`config.mk`:
```
export PLATFORM = asap7
export DESIGN_NAME = fetch_sequencer
export DESIGN_NICKNAME = d
export VERILOG_FILES = /design/src/rtl/fetch_sequencer_pkg.sv /design/src/rtl/fetch_sequencer.sv
export SDC_FILE = /design/constraint.sdc
export NUM_CORES = 1
export LEC_CHECK = 0
export BUFFER_PORTS_ARGS = -buffer_cell BUFx2_ASAP7_75t_R
export CAP_MARGIN = 20
export CORE_ASPECT_RATIO = 0.6
export CORE_MARGIN = 1.5
export CORE_UTILIZATION = 58
export CORNER = WC
export CTS_CLUSTER_SIZE = 24
export DETAILED_ROUTE_END_ITERATION = 8
export GPL_TIMING_DRIVEN = 0
export MAX_ROUTING_LAYER = M5
export PLACE_DENSITY = 0.85
export SKIP_CTS_REPAIR_TIMING = 1
export SYNTH_ARGS = -nofsm -noshare
export SYNTH_HDL_FRONTEND = slang
export SYNTH_SLANG_ARGS = --single-unit
export TNS_END_PERCENT = 5
```
`constraint.sdc`:
```
# times in ps, capacitances in fF
create_clock -name CLK -period 740 [get_ports CLK]
set_input_delay 74 -clock CLK [delete_from_list [all_inputs] [get_ports CLK]]
set_output_delay 74 -clock CLK [all_outputs]
set_load 1 [all_outputs]
```
`src/rtl/fetch_sequencer_pkg.sv`:
```
// Shared encodings for the instruction-fetch sequencer: state codes,
// the two locally executed opcodes and the Moore control decode.
package fetch_sequencer_pkg;

  typedef enum logic [2:0] {
    S_IDLE   = 3'd0,
    S_ADDR   = 3'd1,
    S_LATCH  = 3'd2,
    S_JADDR  = 3'd3,
    S_JLOAD  = 3'd4,
    S_HALTED = 3'd5
  } state_t;

  localparam logic [3:0] OP_JMP = 4'hF;
  localparam logic [3:0] OP_HLT = 4'hE;

  typedef struct packed {
    logic pc_l;
    logic pc_e;
    logic fetch_e;
    logic busy;
    logic halted;
  } ctrl_t;

  // Control levels that belong to a state; depend on nothing but the state.
  function automatic ctrl_t ctrl_for(input state_t s);
    ctrl_t c;
    c = '0;
    case (s)
      S_ADDR:   c.busy = 1'b1;
      S_LATCH:  begin
        c.busy    = 1'b1;
        c.fetch_e = 1'b1;
        c.pc_e    = 1'b1;
      end
      S_JADDR:  c.busy = 1'b1;
      S_JLOAD:  begin
        c.busy = 1'b1;
        c.pc_l = 1'b1;
      end
      S_HALTED: c.halted = 1'b1;
      default:  c = '0;
    endcase
    return c;
  endfunction

endpackage

```
`src/rtl/fetch_sequencer.sv`:
```
// Instruction-fetch control FSM: drives the program counter and fetch
// register, executes two-byte jumps and HLT locally, and strobes every
// other instruction byte downstream.
module fetch_sequencer
  import fetch_sequencer_pkg::*;
(
  input  logic        CLK,
  input  logic        R,
  input  logic        start,
  input  logic        halt_req,
  input  logic [7:0]  instr,
  output logic        pc_L,
  output logic        pc_E,
  output logic [11:0] pc_D,
  output logic        fetch_E,
  output logic [7:0]  ir,
  output logic        instr_valid,
  output logic        busy,
  output logic        halted
);

  state_t     state;
  state_t     state_nx;
  logic       halt_pend;
  logic       pend_now;
  logic [3:0] jmp_nib;
  ctrl_t      ctrl_nx;

  // Next-state decode; a halt request arriving in the current busy cycle
  // already counts for the instruction boundary at the end of this cycle.
  always_comb begin
    pend_now = halt_pend | (halt_req & busy);
    state_nx = state;
    case (state)
      S_IDLE:   if (start) state_nx = S_ADDR;
      S_ADDR:   state_nx = S_LATCH;
      S_LATCH: begin
        if (instr[7:4] == OP_JMP)      state_nx = S_JADDR;
        else if (instr[7:4] == OP_HLT) state_nx = S_HALTED;
        else                           state_nx = pend_now ? S_IDLE : S_ADDR;
      end
      S_JADDR:  state_nx = S_JLOAD;
      S_JLOAD:  state_nx = pend_now ? S_IDLE : S_ADDR;
      S_HALTED: if (start) state_nx = S_ADDR;
      default:  state_nx = S_IDLE;
    endcase
    ctrl_nx = ctrl_for(state_nx);
  end

  // State register with registered Moore controls, so pc_L never glitches
  // into the counter's asynchronous load.
  always_ff @(posedge CLK or posedge R) begin
    if (R) begin
      state       <= S_IDLE;
      pc_L        <= 1'b0;
      pc_E        <= 1'b0;
      fetch_E     <= 1'b0;
      busy        <= 1'b0;
      halted      <= 1'b0;
      halt_pend   <= 1'b0;
      jmp_nib     <= 4'h0;
      pc_D        <= 12'h000;
      ir          <= 8'h00;
      instr_valid <= 1'b0;
    end else begin
      state       <= state_nx;
      pc_L        <= ctrl_nx.pc_l;
      pc_E        <= ctrl_nx.pc_e;
      fetch_E     <= ctrl_nx.fetch_e;
      busy        <= ctrl_nx.busy;
      halted      <= ctrl_nx.halted;
      instr_valid <= 1'b0;

      if (state_nx == S_IDLE)   halt_pend <= 1'b0;
      else if (halt_req & busy) halt_pend <= 1'b1;

      case (state)
        S_LATCH: begin
          if (instr[7:4] == OP_JMP) begin
            jmp_nib <= instr[3:0];
          end else if (instr[7:4] != OP_HLT) begin
            ir          <= instr;
            instr_valid <= 1'b1;
          end
        end
        S_JADDR: pc_D <= {jmp_nib, instr};
        default: ;
      endcase
    end
  end

endmodule

```
==> results_dict.tcl, run 1 <==
set metrics [dict create \
    clk_pin_slew_worst_paths_ps 46 \
    cts_tree "built" \
    hold_path_class "primary input to asynchronous set/reset pin" \
    critPathCaptureType "flop" \
    grt_pass1_vias 1362 \
    syn_to_final_growth_pct 27.2 \
    swShare 0.333 \
    clock_skew_ps 6.29 \
    crit_type "flop to flop" \
    ir_drop_uv 1790 \
    fin_util 0.765 \
    ys_warn_count 1 \
    ant_nets 0 \
    path_max_fanout 9 \
    antenna_cells 0 \
    leakage_nw 244 \
    num_vias 1487 \
    synth_top_area_share 0.575 \
    internal_power_mw 0.126 \
    htree_levels 2 \
    cts_buffers 5 \
    io_pins 38 \
    grt-ovfl-total 0 \
    r2r_slack_ps 357 \
    cts-root-buf "BUFx2" \
    arrival_ps 432 \
    cap_violations 0 \
    nFillCells 194 \
    cts.path.max_buffers 2 \
    wl_um 403 \
    ys_ff_latch 33 \
    start_kind "flop" \
    seqPwrFrac 0.422 \
    place.gp.congestion 0.555 \
    die_h_um 7.74 \
    multi_input_area_um2 7.06 \
    num_rows 17 \
    grt_setup_unrepaired "false" \
    pwr-share-comb 0.451 \
    fmax_mhz 2610 \
    dieArea_um2 84.5 \
    tns_ps 0 \
    fin_nets 234 \
    start_util 0.601 \
    grt_pass1_wl_um 640 \
    syn-instance-count 146 \
    drc 0 \
    ff_latch_area_um2 12.5 \
    worstReg2RegStart "state[1]" \
    worstMarginPinSlew_ps 119 \
    synth_ff_type "DFFASRHQNx1" \
    wl_per_cell_um 1.57 \
    clkSinkCount 33 \
    p_clk_frac 0.127 \
    p_sw_mw 0.0627 \
    power_per_cell_area_mw_per_mm2 6810 \
    max-slew-margin-rel 0.628 \
    first_pass_iters 2 \
    crit_path_start "state[1]" \
    cp.required_ps 789 \
    port_buffers 36 \
    synth_area_leaders "DFFASRHQNx1 (58%), OA21x2 (10%), INVx1 (7.8%), NAND2x1 (4.8%), OR2x2 (3.2%)" \
    drt_iter0_markers 23 \
    min_period_ps 383 \
    insertion_delay_ps 76 \
    crit_path_end "ir[1]" \
    synth_seq_area_share 0.575 \
    setup_viol 0 \
    core_region_area_um2 36.2 \
    hold_viol_final 0 \
    die_w_um 10.9 \
    grt_max_degree 18 \
    min_period_over_period 0.518 \
    grt_usage 0.0798 \
    reg2regPathDepth 5 \
    slew_viol_final 0 \
    syn_area_per_cell_um2 0.149 \
    avgViaCountPerCell 5.79 \
    final_common_cell "BUFx2" \
    r2r-end "ir[1]" \
    run_status "finished clean" \
    layout_common_cells "BUFx2 (46), INVx1 (38), DFFASRHQNx1 (33), TIEHIx1 (33), OA21x2 (22)" \
    yosysUniqueCellTypes 25 \
    synth_area_leader_cell "DFFASRHQNx1" \
    synthArstFlopShare 1.00 \
    drive_above_1_share 0.399 \
    hpwl_um 323 \
    synth_area_um2 21.8 \
]
==> logic make-up after synthesis <==
family,Yosys count,share of synthesized area
other,1,0.00201
and+or+nand+nor,34,0.161
AOI/OAI and AO/OA,33,0.164
DFF,33,0.575
buffers and inverters,45,0.0985
==> routing by layer <==
metal,vias to the layer above,wire [µm],track usage
M3,112,176,0.106
M1,561,-,-
M6,0,0,-
M4,34,47,0.0267
M7,-,0,-
M2,780,155,0.139
M5,0,23,0.0318
==> sequential cells by signal (all words and copies together) (netlist names) <==
name         flops
pc_D            12
ir               8
fetch_E          1
halt_pend        1
busy             1
halted           1
state            3
instr_valid      1
pc_L             1
jmp_nib          4
==> per-stage QoR <==
stage / power (mW) / setup slack [ps] / cell area (µm²) / hold WS [ps] / cells
after floorplan: 0.142 / 393 / 23.2 / 78.9 / 178
after global placement: 0.164 / 377 / 26.8 / 86.8 / 248
after detailed placement: 0.166 / 368 / 27.0 / 88.4 / 249
after CTS: 0.190 / 361 / 27.7 / 13.0 / 257
after global routing: 0.196 / 345 / 27.7 / 10.2 / 257
final: 0.188 / 357 / 27.7 / 15.5 / 257
==> cell usage after synthesis (2+ instances only) <==
cell type / number
AOI21x1: 2
INVx1: 39
OA21x2: 22
BUFx2: 4
AND3x1: 3
NAND2x1: 12
AO21x1: 4
AOI22x1: 3
OR2x2: 8
DFFASRHQNx1: 33
AND2x4: 2
==> layout make-up <==
class	instances	area share
clock inverter	1	0.00263
inverter	40	0.0643
clock buffer	7	0.0221
tap	34	0.0358
multi-input combinational	67	0.255
buffer	5	0.0137
sequential	33	0.452
tie	33	0.0522
timing repair buffer	37	0.102
==> critical path: stages, from the launching register on <==
cell and delay, ps:
DFFASRHQNx1 118, INVx1 43, AND2x4 48, NAND2x1 62
OR2x2 53, OA21x2 31
==> worst min-delay path by stage <==
stage	endpoint	from
final	fetch_E	R
after global routing	ir[6]	R
after CTS	ir[6]	R
after detailed placement	ir[5]	ir[5]
after global placement	ir[5]	ir[5]
after floorplan	ir[5]	instr[5]
==> power groups by stage <==
stage	combinational [mW]	clock, mW	sequential [mW]
CTS	0.0860	0.0241	0.0795
floorplan	0.0623	0	0.0794
detailed placement	0.0854	0	0.0808
finish	0.0851	0.0239	0.0795
global route	0.0899	0.0256	0.0802
global placement	0.0840	0	0.0805
No activity file was read; power rests on OpenSTA's default activity.
==> run 2: changes to the inputs <==
CORE_UTILIZATION = 54   (was 58)
PLACE_DENSITY = 0.8   (was 0.85)
clock period = 360 ps   (was 740 ps; I/O delays follow)
==> run 2 against run 1 <==
Against the previous run: sequential share of layout area shrank 1.4 points; die area rose by 4.9%; clock power rose by 84%; global-route usage hardly changed; total power rose by 110%; flip-flop and latch count unchanged; final area grew 3.2%; largest cell class unchanged; highest routed layer unchanged.
==> results_dict.tcl, run 2 (same netlist as run 1, synthesis figures left out) <==
set metrics [dict create \
    start_kind "flop" \
    insertion_delay_ps 76 \
    ir_drop_uv 3570 \
    num_vias 1531 \
    arrival_ps 431 \
    cp_slowest_cell "DFFASRHQNx1" \
    hpwl_um 332 \
    core_region_area_um2 37.4 \
    reg2regPathDepth 6 \
    clk_pin_slew_worst_paths_ps 46 \
    final_common_cell "BUFx2" \
    cts-root-buf "BUFx2" \
    fin_nets 246 \
    top_layer_used "M5" \
    cts_tree "built" \
    die_h_um 7.92 \
    wl_um 433 \
    syn_to_final_growth_pct 31.3 \
    fmax_mhz 2790 \
    path_max_fanout 6 \
    tns_ps 0 \
    dr_wl_m3_um 187 \
    io_pins 38 \
    top_register "pc_D" \
    cap_violations 0 \
    drive_above_1_share 0.443 \
    grt_max_degree 20 \
    largest_reg_flops 12 \
    start_util 0.581 \
    cts_buffers 5 \
    clock_skew_ps 7.00 \
    power_per_cell_area_mw_per_mm2 13600 \
    num_rows 17 \
    ant_nets 0 \
    leakage_nw 257 \
    run_status "finished clean" \
    r2r-end "busy" \
    fin_cells 269 \
    avgViaCountPerCell 5.69 \
    hold_viol_final 0 \
    whs_ps 7.89 \
    grt_pass1_vias 1335 \
    worst_slack_ps 1.92 \
    crit_type "flop to flop" \
    antenna_cells 0 \
    critPathCaptureType "flop" \
    min_period_ps 358 \
    hold_path_class "primary input to asynchronous set/reset pin" \
    grt_usage 0.0800 \
    slew_viol_final 0 \
    r2r_slack_ps 2 \
    critical-path-max-stage-delay_ps 104 \
    port_buffers 36 \
    nFillCells 185 \
    min_period_over_period 0.995 \
    cts.path.max_buffers 2 \
    worstReg2RegStart "state[2]" \
    wl_m4_um 54 \
    worstMarginPinSlew_ps 131 \
    grt-ovfl-total 0 \
    die_w_um 11.2 \
    dpl_cell_area_um2 27.0 \
    place.gp.congestion 0.561 \
    clkSinkCount 33 \
    path_cells "BUFx3, AND2x4, AND5x2, AOI211x1, AND4x2, NOR2x2" \
    setup_viol 0 \
    max-slew-margin-rel 0.589 \
    dp_slack_ps -12.1 \
    dieArea_um2 88.6 \
    grt_setup_unrepaired "true" \
    first_pass_iters 2 \
    grt_pass1_wl_um 658 \
    reg_top3 "pc_D x12, ir x8, jmp_nib x4" \
    final_area_um2 28.6 \
    place_inst 249 \
    cp.required_ps 433 \
    drc 0 \
    htree_levels 2 \
    drt_iter0_markers 26 \
    wl_per_cell_um 1.61 \
    layout_common_cells "BUFx2 (58), INVx1 (37), DFFASRHQNx1 (33), TIEHIx1 (33), OA21x2 (22)" \
    m2Wirelength_um 167 \
]
run 2: cell count changes in the layout (fill, tap and decap cells not counted), sizes merged:
cell,previous run,this run
BUF,49,62
INV,41,40
run 2: how the worst max path moves through the flow:
stage,end,depth (start not counted),start
after floorplan,busy,5,state[1]
after global placement,ir[2],5,state[1]
after detailed placement,pc_D[8],6,state[2]
after CTS,pc_D[8],6,state[2]
after global routing,busy,6,state[2]
final,busy,6,state[2]
run 2: layout make-up:
cell class	instances	area [µm²]	share of cell area
Timing Repair Buffer	49	3.72	0.130
Clock buffer	8	0.583	0.0204
Inverter	40	1.79	0.0628
Multi-Input combinational cell	67	7.13	0.250
Tie cell	33	1.44	0.0505
Tap cell	34	0.991	0.0347
Buffer	5	0.394	0.0138
Sequential cell	33	12.5	0.438
run 2: where the power goes:
group          internal, mW  switching, mW  total [mW]
clock                0.0173         0.0266      0.0439
combinational        0.0985         0.0833       0.182
sequential            0.142         0.0196       0.162
total                 0.258          0.130       0.388
run 2: layer usage:
| metal | track usage | up-vias |
|---|---|---|
| M1 | - | 585 |
| M2 | 0.143 | 810 |
| M3 | 0.101 | 110 |
| M4 | 0.0360 | 26 |
| M5 | 0.0244 | 0 |
| M6 | - | 0 |
| M7 | - | - |
run 2: per-stage QoR:
| stage | power (mW) | utilization |
|---|---|---|
| 4_1_cts | 0.385 | 0.737 |
| 3_3_place_gp | 0.338 | 0.715 |
| 6_report | 0.388 | 0.763 |
| 2_1_floorplan | 0.291 | - |
| 5_1_grt | 0.404 | 0.763 |
| 3_5_place_dp | 0.342 | 0.721 |
run 2: worst max-delay path, delay by kind of cell (launching register included):
family                 cells  cell delay, ps
buffers and inverters      1              39
AOI/OAI and AO/OA          1              45
and+or+nand+nor            4             166
DFF                        1             104
==> run 3: changes to the inputs <==
CORE_MARGIN = 1   (was 1.5)
PLACE_DENSITY = not set   (was 0.8)
PLACE_DENSITY_LB_ADDON = 0.1   (was not set)
==> run 3 against run 2 <==
Against the previous run: the run now ends with negative setup slack unresolved; worst hold slack improved by 8.2 ps; flip-flop and latch count did not move; count of clock-buffer cells in the layout did not move; largest cell class unchanged; largest power group unchanged.
==> results_dict.tcl, run 3 (same netlist as run 1, synthesis figures left out) <==
set metrics [dict create \
    worstMarginPinSlew_ps 97.6 \
    hold_path_depth 3 \
    run_status "complete, but fails checks" \
    crit_type "flop to flop" \
    p_total_mw 0.404 \
    grt-ovfl-total 0 \
    swShare 0.326 \
    place_inst 249 \
    insertion_delay_ps 77 \
    drc 0 \
    final_area_um2 29.2 \
    largest_reg_flops 12 \
    port_buffers 36 \
    cp_slowest_cell "DFFASRHQNx1" \
    dpl_cell_area_um2 27.0 \
    hpwl_um 311 \
    fin_util 0.780 \
    wl_per_cell_um 1.51 \
    min_period_ps 366 \
    m2Wirelength_um 160 \
    cts-root-buf "BUFx2" \
    path_cells "INVx1, OR3x1, AND3x1, AND4x2, NOR2x2" \
    worstReg2RegStart "state[2]" \
    drive_above_1_share 0.452 \
    setup_viol 3 \
    seqPwrFrac 0.405 \
    p_clk_frac 0.147 \
    hold_start "instr[3]" \
    nFillCells 201 \
    worst_slack_ps -6.10 \
    cts.path.max_buffers 2 \
    max-slew-margin-rel 0.695 \
    syn_to_final_growth_pct 34.3 \
    num_rows 17 \
    fin_nets 250 \
    slew_viol_final 0 \
    fin_cells 273 \
    die_w_um 10.2 \
    hold_end "jmp_nib[3]" \
    arrival_ps 440 \
    reg2regPathDepth 5 \
    cts_tree "built" \
    wl_m4_um 50 \
    drt_iter0_markers 28 \
    r2r-end "busy" \
    layout_common_cells "BUFx2 (60), INVx1 (36), DFFASRHQNx1 (33), TIEHIx1 (33), OA21x2 (22)" \
    grt_pass1_vias 1419 \
    hold_path_class "primary input to flop" \
    die_h_um 6.92 \
    place.gp.congestion 0.556 \
    clock_skew_ps 8.42 \
    htree_levels 2 \
    clk_pin_slew_worst_paths_ps 49 \
    dr_wl_m3_um 185 \
    top_register "pc_D" \
    num_vias 1550 \
    critical-path-max-stage-delay_ps 119 \
    grt_setup_unrepaired "true" \
    internal_power_mw 0.272 \
    power_per_cell_area_mw_per_mm2 13800 \
    wl_um 413 \
    hold_viol_final 0 \
    fmax_mhz 2730 \
    tns_ps -12.5 \
    antenna_cells 0 \
    start_util 0.581 \
    dieArea_um2 70.5 \
    cap_violations 0 \
    first_pass_iters 3 \
    path_max_fanout 5 \
    final_common_cell "BUFx2" \
    reg_top3 "pc_D x12, ir x8, jmp_nib x4" \
    grt_usage 0.0961 \
    cts_buffers 5 \
    io_pins 38 \
    leakage_nw 275 \
    grt_max_degree 22 \
    ir_drop_uv 4000 \
    clkSinkCount 33 \
    core_region_area_um2 37.4 \
    min_period_over_period 1.02 \
    p_sw_mw 0.132 \
    avgViaCountPerCell 5.68 \
    grt_pass1_wl_um 644 \
    ant_nets 0 \
    start_kind "flop" \
    cp.required_ps 434 \
    failed_checks "negative setup slack" \
    pwr-share-comb 0.448 \
    crit_path_start "state[2]" \
    critPathCaptureType "flop" \
    r2r_slack_ps -6 \
]
-- run 3: worst max-delay path: cells and delay by family, from the launching register on --
kind,cells,cell delay [ps]
buffers and inverters,1,37
flip-flops,1,119
AND/OR/NAND/NOR,4,208
-- run 3: layer usage --
layer / track usage / part of all wire / vias up
M7: - / 0 / -
M6: - / 0 / 0
M5: 0.0315 / 0.039 / 0
M4: 0.0327 / 0.12 / 27
M3: 0.131 / 0.45 / 116
M2: 0.171 / 0.39 / 814
M1: - / - / 593
-- run 3: power by group through the flow --
| stage | Combinational [mW] | Sequential [mW] | Clock, mW |
|---|---|---|---|
| global route | 0.191 | 0.166 | 0.0622 |
| floorplan | 0.128 | 0.163 | 0 |
| CTS | 0.176 | 0.164 | 0.0595 |
| global placement | 0.172 | 0.165 | 0 |
| detailed placement | 0.175 | 0.166 | 0 |
| finish | 0.181 | 0.164 | 0.0592 |
-- run 3: area by class of cell --
cell class / instances / area (µm²) / share of cell area
well taps: 34 / 0.991 / 0.0339
repair buffers: 53 / 4.07 / 0.139
flip-flops and latches: 33 / 12.5 / 0.428
multi-input cells: 67 / 7.12 / 0.244
inverters: 40 / 1.81 / 0.0619
plain buffers: 5 / 0.423 / 0.0145
tie cells: 33 / 1.44 / 0.0494
clock buffers: 8 / 0.846 / 0.0290
-- run 3: worst max path at each step --
stage / endpoint / slack (ps)
finish: busy / -6
global route: busy / -11
CTS: ir[0] / -22
detailed placement: ir[0] / -8
global placement: ir[0] / -7
floorplan: busy / 13
-- run 3: per-stage QoR --
stage	setup WS, ps	hold slack, ps
final	-6.10	16.1
after global routing	-11.4	10.4
after CTS	-21.6	-30.4
after detailed placement	-7.80	65.6
after global placement	-6.63	81.5
after floorplan	12.8	40.9
